## src/rtl/alu_dec_pkg.sv

```systemverilog
// rtl/alu_dec_pkg.sv - shared ALU op codes, RISC-V opcodes and decoded-entry type
package alu_dec_pkg;

    localparam logic [3:0] ALU_XOR = 4'b0000;
    localparam logic [3:0] ALU_ADD = 4'b0001;
    localparam logic [3:0] ALU_SUB = 4'b0010;
    localparam logic [3:0] ALU_AND = 4'b0011;
    localparam logic [3:0] ALU_OR  = 4'b0100;
    localparam logic [3:0] ALU_SLL = 4'b0101;
    localparam logic [3:0] ALU_SRL = 4'b0110;
    localparam logic [3:0] ALU_SRA = 4'b0111;
    localparam logic [3:0] ALU_EQ  = 4'b1000;
    localparam logic [3:0] ALU_NE  = 4'b1001;

    localparam logic [6:0] OPC_OP     = 7'b0110011;
    localparam logic [6:0] OPC_OP_IMM = 7'b0010011;
    localparam logic [6:0] OPC_LOAD   = 7'b0000011;
    localparam logic [6:0] OPC_STORE  = 7'b0100011;
    localparam logic [6:0] OPC_BRANCH = 7'b1100011;
    localparam logic [6:0] OPC_LUI    = 7'b0110111;
    localparam logic [6:0] OPC_AUIPC  = 7'b0010111;

    localparam logic [6:0] F7_BASE = 7'b0000000;
    localparam logic [6:0] F7_ALT  = 7'b0100000;

    typedef struct packed {
        logic [3:0]  op;
        logic [63:0] a;
        logic [63:0] b;
        logic        is_branch;
        logic        illegal;
    } dec_entry_t;

    localparam int DEC_ENTRY_W = $bits(dec_entry_t);

    typedef enum logic [1:0] {
        ST_EMPTY = 2'd0,
        ST_ONE   = 2'd1,
        ST_FULL  = 2'd2
    } skid_state_t;

    function automatic logic [63:0] sext12(input logic [11:0] v);
        return {{52{v[11]}}, v};
    endfunction

endpackage

```

## src/rtl/alu_dec_comb.sv

```systemverilog
// rtl/alu_dec_comb.sv - combinational RV64 instruction to ALU entry decoder
module alu_dec_comb
    import alu_dec_pkg::*;
(
    input  logic [31:0] instr,
    input  logic [63:0] pc,
    input  logic [63:0] rs1_data,
    input  logic [63:0] rs2_data,
    output dec_entry_t  entry
);

    logic [6:0]  opcode;
    logic [2:0]  funct3;
    logic [6:0]  funct7;
    logic [63:0] imm_i;
    logic [63:0] imm_s;
    logic [63:0] imm_u;
    logic [63:0] shamt_r;
    logic [63:0] shamt_i;

    logic        legal;
    logic [3:0]  op;
    logic [63:0] a;
    logic [63:0] b;
    logic        br;

    assign opcode  = instr[6:0];
    assign funct3  = instr[14:12];
    assign funct7  = instr[31:25];
    assign imm_i   = sext12(instr[31:20]);
    assign imm_s   = sext12({instr[31:25], instr[11:7]});
    assign imm_u   = {{32{instr[31]}}, instr[31:12], 12'b0};
    assign shamt_r = {58'b0, rs2_data[5:0]};
    assign shamt_i = {58'b0, instr[25:20]};

    always_comb begin
        legal = 1'b0;
        op    = ALU_ADD;
        a     = '0;
        b     = '0;
        br    = 1'b0;
        case (opcode)
            OPC_OP: begin
                a = rs1_data;
                b = rs2_data;
                case (funct3)
                    3'b000: begin
                        if (funct7 == F7_BASE) begin
                            legal = 1'b1;
                            op    = ALU_ADD;
                        end else if (funct7 == F7_ALT) begin
                            legal = 1'b1;
                            op    = ALU_SUB;
                        end
                    end
                    3'b001: begin
                        legal = (funct7 == F7_BASE);
                        op    = ALU_SLL;
                        b     = shamt_r;
                    end
                    3'b100: begin
                        legal = (funct7 == F7_BASE);
                        op    = ALU_XOR;
                    end
                    3'b101: begin
                        b = shamt_r;
                        if (funct7 == F7_BASE) begin
                            legal = 1'b1;
                            op    = ALU_SRL;
                        end else if (funct7 == F7_ALT) begin
                            legal = 1'b1;
                            op    = ALU_SRA;
                        end
                    end
                    3'b110: begin
                        legal = (funct7 == F7_BASE);
                        op    = ALU_OR;
                    end
                    3'b111: begin
                        legal = (funct7 == F7_BASE);
                        op    = ALU_AND;
                    end
                    default: legal = 1'b0;
                endcase
            end
            OPC_OP_IMM: begin
                a = rs1_data;
                b = imm_i;
                case (funct3)
                    3'b000: begin legal = 1'b1; op = ALU_ADD; end
                    3'b100: begin legal = 1'b1; op = ALU_XOR; end
                    3'b110: begin legal = 1'b1; op = ALU_OR;  end
                    3'b111: begin legal = 1'b1; op = ALU_AND; end
                    3'b001: begin
                        legal = (instr[31:26] == 6'b000000);
                        op    = ALU_SLL;
                        b     = shamt_i;
                    end
                    3'b101: begin
                        b = shamt_i;
                        if (instr[31:26] == 6'b000000) begin
                            legal = 1'b1;
                            op    = ALU_SRL;
                        end else if (instr[31:26] == 6'b010000) begin
                            legal = 1'b1;
                            op    = ALU_SRA;
                        end
                    end
                    default: legal = 1'b0;
                endcase
            end
            OPC_LOAD: begin
                legal = 1'b1;
                a     = rs1_data;
                b     = imm_i;
            end
            OPC_STORE: begin
                legal = 1'b1;
                a     = rs1_data;
                b     = imm_s;
            end
            OPC_BRANCH: begin
                a  = rs1_data;
                b  = rs2_data;
                br = 1'b1;
                if (funct3 == 3'b000) begin
                    legal = 1'b1;
                    op    = ALU_EQ;
                end else if (funct3 == 3'b001) begin
                    legal = 1'b1;
                    op    = ALU_NE;
                end
            end
            OPC_LUI: begin
                legal = 1'b1;
                b     = imm_u;
            end
            OPC_AUIPC: begin
                legal = 1'b1;
                a     = pc;
                b     = imm_u;
            end
            default: legal = 1'b0;
        endcase

        // Undecodable entries carry a fixed, harmless payload.
        entry.op        = legal ? op : ALU_ADD;
        entry.a         = legal ? a : '0;
        entry.b         = legal ? b : '0;
        entry.is_branch = legal & br;
        entry.illegal   = ~legal;
    end

endmodule

```

## src/rtl/alu_op_decoder.sv

```systemverilog
// rtl/alu_op_decoder.sv - ID/EX stage with skid buffer; optional ALU_DEC_ILLEGAL_TRAP_EN
module alu_op_decoder
    import alu_dec_pkg::*;
#(
    parameter int XLEN = 64,
    parameter bit SKID = 1'b1
) (
    input  logic            clk,
    input  logic            rst_n,
    input  logic            in_valid,
    output logic            in_ready,
    input  logic [31:0]     instr,
    input  logic [XLEN-1:0] pc,
    input  logic [XLEN-1:0] rs1_data,
    input  logic [XLEN-1:0] rs2_data,
    output logic            out_valid,
    input  logic            out_ready,
    output logic [3:0]      op,
    output logic [XLEN-1:0] a,
    output logic [XLEN-1:0] b,
    output logic            is_branch,
    output logic            illegal
`ifdef ALU_DEC_ILLEGAL_TRAP_EN
    ,
    output logic            trap
`endif
);

    dec_entry_t  dec;
    dec_entry_t  out_q;
    dec_entry_t  skid_q;
    skid_state_t state;
    skid_state_t state_nx;

    logic accept;
    logic push;
    logic drain;
    logic room;
    logic load_out;
    logic out_from_skid;
    logic load_skid;

    alu_dec_comb u_comb (
        .instr    (instr),
        .pc       (pc),
        .rs1_data (rs1_data),
        .rs2_data (rs2_data),
        .entry    (dec)
    );

    // Skid mode derives in_ready from state alone; single-register mode looks through to out_ready.
    assign room   = SKID ? (state != ST_FULL) : ((state == ST_EMPTY) || out_ready);
    assign accept = in_valid && in_ready;
    assign drain  = out_valid && out_ready;

`ifdef ALU_DEC_ILLEGAL_TRAP_EN
    logic trap_q;

    assign in_ready = room && !trap_q;
    assign push     = accept && !dec.illegal;
    assign trap     = trap_q;

    always_ff @(posedge clk or negedge rst_n) begin
        if (!rst_n) begin
            trap_q <= 1'b0;
        end else if (accept && dec.illegal) begin
            trap_q <= 1'b1;
        end
    end
`else
    assign in_ready = room;
    assign push     = accept;
`endif

    always_ff @(posedge clk or negedge rst_n) begin
        if (!rst_n) begin
            state <= ST_EMPTY;
        end else begin
            state <= state_nx;
        end
    end

    always_comb begin
        state_nx      = state;
        load_out      = 1'b0;
        out_from_skid = 1'b0;
        load_skid     = 1'b0;
        case (state)
            ST_EMPTY: begin
                if (push) begin
                    load_out = 1'b1;
                    state_nx = ST_ONE;
                end
            end
            ST_ONE: begin
                if (push && drain) begin
                    load_out = 1'b1;
                end else if (push) begin
                    load_skid = 1'b1;
                    state_nx  = ST_FULL;
                end else if (drain) begin
                    state_nx = ST_EMPTY;
                end
            end
            ST_FULL: begin
                if (drain) begin
                    load_out      = 1'b1;
                    out_from_skid = 1'b1;
                    state_nx      = ST_ONE;
                end
            end
            default: state_nx = ST_EMPTY;
        endcase
    end

    always_ff @(posedge clk or negedge rst_n) begin
        if (!rst_n) begin
            out_q  <= '0;
            skid_q <= '0;
        end else begin
            if (load_out) begin
                out_q <= out_from_skid ? skid_q : dec;
            end
            if (load_skid) begin
                skid_q <= dec;
            end
        end
    end

    assign out_valid = (state != ST_EMPTY);
    assign op        = out_q.op;
    assign a         = out_q.a;
    assign b         = out_q.b;
    assign is_branch = out_q.is_branch;
    assign illegal   = out_q.illegal;

endmodule

```

## config.mk

```make
export PLATFORM = asap7
export DESIGN_NAME = alu_op_decoder
export DESIGN_NICKNAME = d
export VERILOG_FILES = /design/src/rtl/alu_dec_pkg.sv /design/src/rtl/alu_dec_comb.sv /design/src/rtl/alu_op_decoder.sv
export SDC_FILE = /design/constraint.sdc
export NUM_CORES = 1
export LEC_CHECK = 0
export BUFFER_PORTS_ARGS = -buffer_cell BUFx2_ASAP7_75t_R
export CAP_MARGIN = 20
export CORE_ASPECT_RATIO = 0.5
export CORE_MARGIN = 1
export CORE_UTILIZATION = 50
export CORNER = TC
export DETAILED_ROUTE_END_ITERATION = 16
export PLACE_DENSITY_LB_ADDON = 0.25
export SLEW_MARGIN = 30
export SYNTH_ARGS = -nofsm -noshare
export SYNTH_HDL_FRONTEND = slang
export SYNTH_SLANG_ARGS = --single-unit
```

## constraint.sdc

```tcl
# times in ps, capacitances in fF
create_clock -name clk -period 850 [get_ports clk]
set_input_delay 85 -clock clk [delete_from_list [all_inputs] [get_ports clk]]
set_output_delay 85 -clock clk [all_outputs]
set_load 3 [all_outputs]
```

Word-level counts from Yosys, hierarchy flattened --
Index checks and enable logic that the tools add are counted. W data, S select, Z words.
Storage, ports and cells: logic and storage cells 92, register bits 270
Cells by class: bitwise operators 2, muxes and demuxes 42, reductions and logical operators 16, eq/ne operators 21
Operators with widths (count):
- $pmux W64 S6 | 1
- $mux W64 | 4
- $mux W134 | 1
- $pmux W64 S2 | 1
- $eq A7 B6 Y1 const B | 4
- $mux W4 | 6
- $pmux W4 S6 | 1
- $pmux W4 S5 | 1
- $eq A7 B5 Y1 const B | 2
- $mux W1 | 13
- $eq A3 B3 Y1 const B | 4
- $mux W2 | 6
- $pmux W4 S3 | 1
- $reduce_or A4 Y1 | 3
- $ne A2 B2 Y1 const B | 4
- $eq A7 B2 Y1 const B | 1
- $eq A7 B7 Y1 const B | 1
- $logic_not A7 Y1 | 1
- $eq A6 B5 Y1 const B | 1
- $logic_not A6 Y1 | 1
- $mux W3 | 2
- $pmux W1 S3 | 2
- $pmux W2 S3 | 1
- $reduce_or A2 Y1 | 3
- other kinds (14) | 16

Depth between registers and ports, before layout --
Gate-level depths: netlist of the first run.
word-level depth 7, mapped depth 9, mapped depth without buffers 6

Cells and area by module --
Synthesis of the first run repeated with hierarchy kept, for this count alone.
Unflattened totals: cell total of the unflattened synthesis 2040, area, all modules 287.736 um^2
Modules (own cells, without submodules):
- alu_op_decoder | times used 1, cells each 1655, seq. area each 102.352 um^2, area an instance 248.808 um^2
- alu_dec_comb | times used 1, cells each 385, seq. area each 0.000 um^2, area an instance 38.929 um^2

Least setup slack after synthesis of the first run --
Ideal clock, no wire load.
path type input to register, start in instr[31], end reg out_q, in the netlist a[10], stages on the path 9, setup slack 501.3 ps, data required time 831.2 ps, data arrival time 329.9 ps, setup time 18.8 ps, cell sequence OR5x1 BUFx6f OR2x2 AO21x1 OAI21x1 BUFx6f BUFx6f OA21x2 AO21x2
Between the ends: longest elaborated chain between the ends 7, elaborated cells between the ends (all ways) 13, those cells by class eq/ne: 2; mux: 9; reduce/logical: 2
RTL lines:
- start, declared | RTL line alu_op_decoder.sv:12 | input logic [31:0] instr,
- $eq A6 B5 Y1 or $eq A7 B6 Y1 (tied branches) | RTL line alu_dec_comb.sv:104, alu_dec_comb.sv:51, alu_dec_comb.sv:70
- $mux W1, on equally long branches | RTL line alu_dec_comb.sv:104, alu_dec_comb.sv:51, alu_dec_comb.sv:70
- $mux W1, on equally long branches | RTL line alu_dec_comb.sv:101, alu_dec_comb.sv:67
- $pmux W1 S3 or $pmux W1 S2 (tied branches) | RTL line alu_dec_comb.sv:89, alu_dec_comb.sv:46
- $pmux W1 S4 (*) | RTL line alu_dec_comb.sv:42 | case (opcode)
- $mux W64 (*) | RTL line alu_dec_comb.sv:148 | entry.a = legal ? a : '0;
- $mux W134 (*) | RTL line alu_op_decoder.sv:122 | out_q <= out_from_skid ? skid_q : dec;
- end signal, assigned | RTL line alu_op_decoder.sv:122
- end, declared | RTL line alu_op_decoder.sv:30 | dec_entry_t out_q;
Every way passes the cells marked *; elsewhere a longest branch is shown, timed or not. A chain may end at the register's enable or synchronous reset.

Worst setup path after layout of the first run --
start reg state[0], end reg out_q, in the netlist b[29]
Between the ends: longest elaborated chain between the ends 5, elaborated cells between the ends (all ways) 14, those cells by class eq/ne: 3; mux: 6; reduce/logical: 5
RTL lines:
- start, declared | RTL line alu_op_decoder.sv:32 | skid_state_t state;
- start signal, assigned | RTL line alu_op_decoder.sv:79 | state <= state_nx;
- $ne A2 B2 Y1 or $reduce_bool A2 Y1 (tied branches) | RTL line alu_op_decoder.sv:52, alu_op_decoder.sv:130
- $logic_and A1 B1 Y1, on equally long branches | RTL line alu_op_decoder.sv:53, alu_op_decoder.sv:54
- $logic_and A1 B1 Y1 or $mux W1 (tied branches) | RTL line alu_op_decoder.sv:96, alu_op_decoder.sv:106
- $mux W1, on equally long branches | RTL line alu_op_decoder.sv:96, alu_op_decoder.sv:88
- $pmux W1 S3 or $mux W134 (tied branches) | RTL line alu_op_decoder.sv:88, alu_op_decoder.sv:122
Several ways; a longest one is shown, not always the timed one.

==> results.md, run 1 <==
- R2R setup slack: roughly 350 ps
- M2 Wirelength: approximately 1.7 mm
- GP Congestion: just under 0.6
- Net switching power: about 0.22 mW
- Clock power share: 0.430
- ANT nets after route: 0
- Worst-path maximum fanout: a little under 70
- Core region area: 426.7 um2
- First-pass detailed-route iteration total: 4
- Worst Path Required: between 900 and 1000 ps
- Gr usage total: 0.1169
- Critical path's top delay family: compound AO/OA/AOI/OAI gates
- R2r endpoint: b[29]
- Setup TNS: 0 ps
- Worst vdd ir: around 0.0014 V
- Combinational power share: 0.201
- DR WL/cell: 2.458 um
- Area leader, netlist: DFFASRHQNx1
- Post-CTS setup buffer count: 0
- Final number of max-transition violations: 0
- Worst-margin pin slew: roughly 220 ps
- Top cell type's share of synthesized area: 0.4723
- Worst r2r src: state[0]
- Reg power frac: 0.369
- Status: completed
- Pin count of the biggest net entering global routing: approximately 150
- Worst setup EP type: flip-flop
- Max Cap Violations: 0
- Fillers: 2,299
- Area Overhead vs Synth: 19.61%
- Vias in the first global route: roughly 16,000
- Die Wd: 31.33 um
- GRT Residual Overflow: 0
- Hold Path Class: in -> async
- Internal: 0.3885 mW
- Unrepaired setup endpoints after global routing: false
- FMAX: between 2000 and 2500 MHz
- CTS Sinks: around 270
- CTS tree: built
- Syn Inst Count: ~1,400
- # rows: 54
- Finished Cell Area: about 260 um2
- Warnings from Yosys: 1
- Die Y: between 15 and 20 um
- Worst setup SP type: flip-flop
- Clock root cell: BUFx8
- Residual DRC: 0
- Crit path DAT: roughly 570 ps
- WP buf/inv: 1
- Clock Path Buffers: 3
- Iter 0 DRT Violations: around 540
- Kind of critical path: reg -> reg
- Rel. slew slack: 0.3213
- Synth area leaders: DFFASRHQNx1 47%, AO21x2 8.5%, OAI22x1 8.5%
- Commonest non-fill, non-tap cell in the layout: BUFx2
- WL M3: around 2.6 mm
- Register area share after synthesis: 0.4723
- Cell count along the critical path: 5
- Die area: between 500 and 600 um2
- Share of post-route cells with drive strength above 1: 0.3999
- Synthesized flop and latch total: 268
- Dpl hpwl: 3.391 mm
- Syn avg cell area: 0.1498 um2
- Reg2reg path depth: 5
- Most frequent cells in the layout: 365 x BUFx2, 268 x DFFASRHQNx1, 268 x TIEHIx1
- M4 routed WL: around 470 um
- Net count, final: 2,198
- Slowest cell on crit path: OA211x2
- Critical path destination: b[29]
- Worst-Skew Late Latency: 83 ps
- Avg Vias per Cell: 7.817
- Area after DPL: 248.6 um2
- Critical path startpoint: state[0]
- Setup Skew: around 7.6 ps
- I/O Buffers: about 360
- Static Leak: around 210 nW
- Final worst-path cycle share: 0.5872
- Cts repair resizes: 0
- H-tree Lvls: 1
- Routed vias: about 17,000
- CP max stage delay: around 120 ps
- Post-Syn Area: between 200 and 250 um2
- I/O pin total: about 360
- First-pass GRT wire length: 8.023 mm
- Distinct cells, synth: 32
- Initial core utilization: 0.5041
- Clock-pin slew on the worst setup and hold paths: 19 ps
- Num CTS Buffers: 15
- Switching Share: 0.3659
- Cells along the critical path: OA211x2, OR2x2, BUFx6f, OAI22x1, AO21x2
- Total length of routed wires: 5.196 mm
- Final setup vio count: 0
- Ant diodes: 0
- Power Density: roughly 2400 mW/mm2
- Hold Fails Final Rpt: 0
- Post-layout min period: about 500 ps
==> state kept, by name, summed over array words and instances, names as in the netlist <==
signal / flops
b: 64
op: 4
illegal: 1
a: 64
skid_q: 133
state: 2
==> stage by stage <==
| step | setup slack, ps | utilization | hold WS [ps] | power, mW | std cells |
|---|---|---|---|---|---|
| floorplan | 501.3 | - | 53.76 | 0.3159 | 1703 |
| finish | 350.9 | 0.6029 | 19.85 | 0.6129 | 2114 |
| detailed placement | 342.5 | 0.5827 | 56.42 | 0.3505 | 2080 |
| CTS | 358.5 | 0.5964 | 17.34 | 0.6094 | 2105 |
| global route | 333.5 | 0.6029 | 15.87 | 0.6308 | 2114 |
| global placement | 324.6 | 0.5793 | 55.54 | 0.3476 | 2074 |
==> worst min path at each step <==
stage | startpoint | end | slack, ps | cells past startpoint
6_report | rst_n | a[49] | 20 | 2
5_1_grt | rst_n | a[49] | 16 | 2
4_1_cts | out_ready | state[1] | 17 | 2
3_5_place_dp | skid_q[1] | skid_q[1] | 56 | 1
3_3_place_gp | skid_q[1] | skid_q[1] | 56 | 1
2_1_floorplan | skid_q[1] | skid_q[1] | 54 | 1
==> layout make-up <==
| type | count | area, um2 | share of cell area |
|---|---|---|---|
| Inverter | 153 | 6.721 | 0.02612 |
| Multi-Input combinational cell | 871 | 94.96 | 0.3691 |
| Clock inverter | 5 | 0.6998 | 0.002720 |
| Sequential cell | 268 | 101.6 | 0.3949 |
| Tap cell | 136 | 3.966 | 0.01541 |
| Timing Repair Buffer | 393 | 32.50 | 0.1263 |
| Clock buffer | 20 | 5.132 | 0.01995 |
| Tie cell | 268 | 11.72 | 0.04556 |
==> kinds of logic (layout without fill, tap and decap cells) <==
logic type                Yosys count  after routing  share of synthesized area
buffers and inverters             296            571                    0.08615
AOI/OAI and AO/OA                 653            653                     0.3507
other                               1            268                  0.0002033
DFF                               268            268                     0.4723
and+or+nand+nor                   216            216                    0.08920
xor gates and xnor gates            2              2                   0.001491
==> Yosys cell counts <==
library cell / count
OAI22x1: 125
AOI211x1: 1
NAND2x1: 13
OR4x1: 4
OA22x2: 34
OR2x2: 5
AND2x2: 39
AND3x1: 8
OA211x2: 9
AOI221x1: 3
DFFASRHQNx1: 268
AND4x1: 4
AO22x1: 12
BUFx6f: 19
AND5x1: 3
INVx1: 152
AO32x1: 66
AO21x2: 179
TIEHIx1: 1
OR5x1: 3
OR3x1: 9
OA21x2: 97
AO21x1: 92
BUFx3: 1
AO222x2: 5
INVx2: 1
NOR2x1: 128
BUFx2: 123
OAI21x1: 7
AO221x1: 19
AOI21x1: 4
XOR2x2: 2
==> power groups by stage <==
| stage | sequential (mW) | combinational [mW] | clock, mW |
|---|---|---|---|
| 2_1_floorplan | 0.231 | 0.0850 | 0 |
| 3_3_place_gp | 0.232 | 0.115 | 0 |
| 3_5_place_dp | 0.232 | 0.118 | 0 |
| 4_1_cts | 0.227 | 0.119 | 0.264 |
| 5_1_grt | 0.227 | 0.129 | 0.275 |
| 6_report | 0.226 | 0.123 | 0.264 |
==> what timing repair did <==
item / in CTS / in global routing
setup endpoints to repair: 0 / 0
hold endpoints to repair: 0 / 1
hold buffers: 0 / 1
==> worst reg2reg max path, stage delays in order, from the launching register on <==
cell and delay, ps:
DFFASRHQNx1 83, OA211x2 119, OR2x2 109, BUFx6f 85, OAI22x1 61, AO21x2 32
==> routing by layer <==
layer,vias to the layer above,track usage,share of wire
M1,5893,-,-
M2,9086,0.2603,0.33
M3,1195,0.2494,0.51
M4,352,0.02024,0.089
M5,0,0.04161,0.070
M6,0,0,0
M7,-,0,0
No activity file was read; power rests on OpenSTA's default activity.
==> inputs of run 2 (changes only) <==
Clock period 850 ps to 442 ps, I/O delays scaled along.
==> run 2 against run 1 <==
Net effect: non-clock buffer count rose by 2; critical path depth rose by 1; clock-buffer cell count rose by 1; first-iteration DRC count fell by 9.0%; routed wire length barely moved; final cell count did not move; die area did not move; sequential power rose by 93%; clock power rose by 82%; critical path type unchanged; largest power group unchanged.
==> results.md, run 2 (synthesis results as in run 1) <==
- Slowest cell on crit path: DFFASRHQNx1
- Worst setup SP type: flip-flop
- Hold Fails Final Rpt: 0 (unchanged)
- Gr usage total: 0.1173 (+0.0003783)
- WL M3: 2.644 mm (about the same)
- Share of post-route cells with drive strength above 1: 0.3999 (unchanged)
- Most frequent cells in the layout: 371 x BUFx2, 268 x DFFASRHQNx1, 268 x TIEHIx1
- Net count, final: 2,200 (+0.091%)
- Dpl hpwl: 3.365 mm (-0.78%)
- Post-CTS setup buffer count: 0 (unchanged)
- Num CTS Buffers: 15 (unchanged)
- Clock root cell: BUFx8
- Critical path startpoint: state[0]
- Top sig layer: M5
- Routed vias: 16,610 (+0.49%)
- FMAX: 2622 MHz (+31%)
- Final setup vio count: 0 (unchanged)
- GP Congestion: 0.5851 (+0.43%)
- Hold Path Class: in -> reg
- M4 routed WL: 498 um (+7.1%)
- Kind of critical path: reg -> reg
- Area Overhead vs Synth: 18.77%
- Iter 0 DRT Violations: 487 (-9.0%)
- Die area: 522.2 um2 (unchanged)
- Worst vdd ir: 0.002864 V (+100%)
- Vias in the first global route: 15,600 (+0.50%)
- Max Cap Violations: 0 (unchanged)
- Hold Startpoint: rs2_data[10]
- Final worst-path cycle share: 0.8629 (+0.2757)
- CTS tree: built
- Residual DRC: 0 (unchanged)
- Die Wd: 31.33 um (unchanged)
- Setup Skew: 6.347 ps (-1.205 ps)
- Final number of max-transition violations: 0 (unchanged)
- First-pass detailed-route iteration total: 4 (unchanged)
- Worst setup EP type: flip-flop
- DR WL/cell: 2.460 um (about the same)
- Static Leak: 208.4 nW (-1.8%)
- Rel. slew slack: 0.3541 (+0.03278)
- Post-layout min period: 381.4 ps (-117.7 ps)
- I/O Buffers: 363 (unchanged)
- CTS Sinks: 268 (unchanged)
- Core region area: 426.7 um2 (unchanged)
- Worst-margin pin slew: 206.7 ps (-10.49 ps)
- First-pass GRT wire length: 8.031 mm (about the same)
- I/O pin total: 364 (unchanged)
- Top cell by count, worst path: BUFx24
- Hold_ws: 6.434 ps (-13.41 ps)
- Worst r2r src: state[0]
- H-tree Lvls: 1 (unchanged)
- # rows: 54 (unchanged)
- Biggest register: skid_q
- Die Y: 16.67 um (unchanged)
- Final cell count without fillers: 2,114 (unchanged)
- ANT nets after route: 0 (unchanged)
- Total length of routed wires: 5.200 mm (about the same)
- Ant diodes: 0 (unchanged)
- Hold buffers post-CTS: 6 (+6)
- GRT Residual Overflow: 0 (unchanged)
- Crit path DAT: 456 ps (-117 ps)
- Max reg flops: 133 (unchanged)
- Avg Vias per Cell: 7.856 (+0.49%)
- Clock Path Buffers: 3 (unchanged)
- Power Density: 4501 mW/mm2 (+89%)
- Cells along the critical path: INVx1, AND4x1, BUFx24, BUFx24, NOR2x1, AO21x2
- Worst-path maximum fanout: 93 (+37%)
- Post-Place Cells: 2,084 (+0.19%)
- Commonest non-fill, non-tap cell in the layout: BUFx2
- Pin count of the biggest net entering global routing: 175 (+21%)
- WP buf/inv: 3 (+2)
- CP max stage delay: 84 ps (-34 ps)
- Setup TNS: 0 ps (unchanged)
- Worst-Skew Late Latency: 82 ps (about the same)
- Worst Path Required: 516 ps (-407 ps)
- Status: completed
- M2 Wirelength: 1.703 mm (-1.1%)
- Unrepaired setup endpoints after global routing: false
- Initial core utilization: 0.5041 (unchanged)
- Clock-pin slew on the worst setup and hold paths: 17 ps (-2 ps)
- Critical path's top delay family: buffers and inverters
[run 2: cell count changes in the layout (fill, tap and decap cells not counted), sizes merged]
cell	previous run	this run
BUF	413	416
CKINVDC	1	0
INV	157	155
[run 2: layer usage]
| metal | vias to the layer above | GRT usage |
|---|---|---|
| M1 | 5895 | - |
| M2 | 9082 | 0.2621 |
| M3 | 1272 | 0.2478 |
| M4 | 358 | 0.02113 |
| M5 | 0 | 0.04316 |
| M6 | 0 | 0 |
| M7 | - | 0 |
[run 2: path summary, 6_finish.rpt]
| kind | endpoint | slack, ps | cells past startpoint |
|---|---|---|---|
| max in group asynchronous | b[36] | 321 | 5 |
| worst min register to register | skid_q[1] | 56 | 1 |
| min in group asynchronous | a[14] | 12 | 4 |
| worst max register to register | skid_q[100] | 61 | 6 |
| worst min-delay path | b[10] | 6 | 3 |
| worst max-delay path | skid_q[100] | 61 | 6 |
[run 2: final cells by class]
class	count	area, um2
fillers	2359	171.2
flip-flops and latches	268	101.6
inverters	153	6.721
clock buffers	21	5.045
well taps	136	3.966
clock inverters	2	0.1895
multi-input cells	871	94.96
tie cells	268	11.72
repair buffers	395	31.30
[run 2: tightest hold or removal path, cell delays in order]
cell    delay, ps
BUFx2          15
AO22x1         23
AO21x1         20
[run 2: power breakdown]
| part | total (mW) | switching [mW] | leakage [nW] | internal, mW |
|---|---|---|---|---|
| clock | 0.480 | 0.241 | 7.90 | 0.239 |
| combinational | 0.235 | 0.160 | 163 | 0.0747 |
| sequential | 0.436 | 0.0147 | 37.9 | 0.421 |
| total | 1.15 | 0.416 | 208 | 0.734 |
[run 2: stage by stage]
step           utilization  instance area, um2  setup WS, ps  power, mW
6_report            0.5987               255.5         60.59      1.150
5_1_grt             0.5987               255.5         51.96      1.186
4_1_cts             0.5977               255.1         79.73      1.153
3_5_place_dp        0.5842               249.3         62.90     0.6770
3_3_place_gp        0.5842               249.3         65.23     0.6759
2_1_floorplan            -               226.8         114.8     0.6073
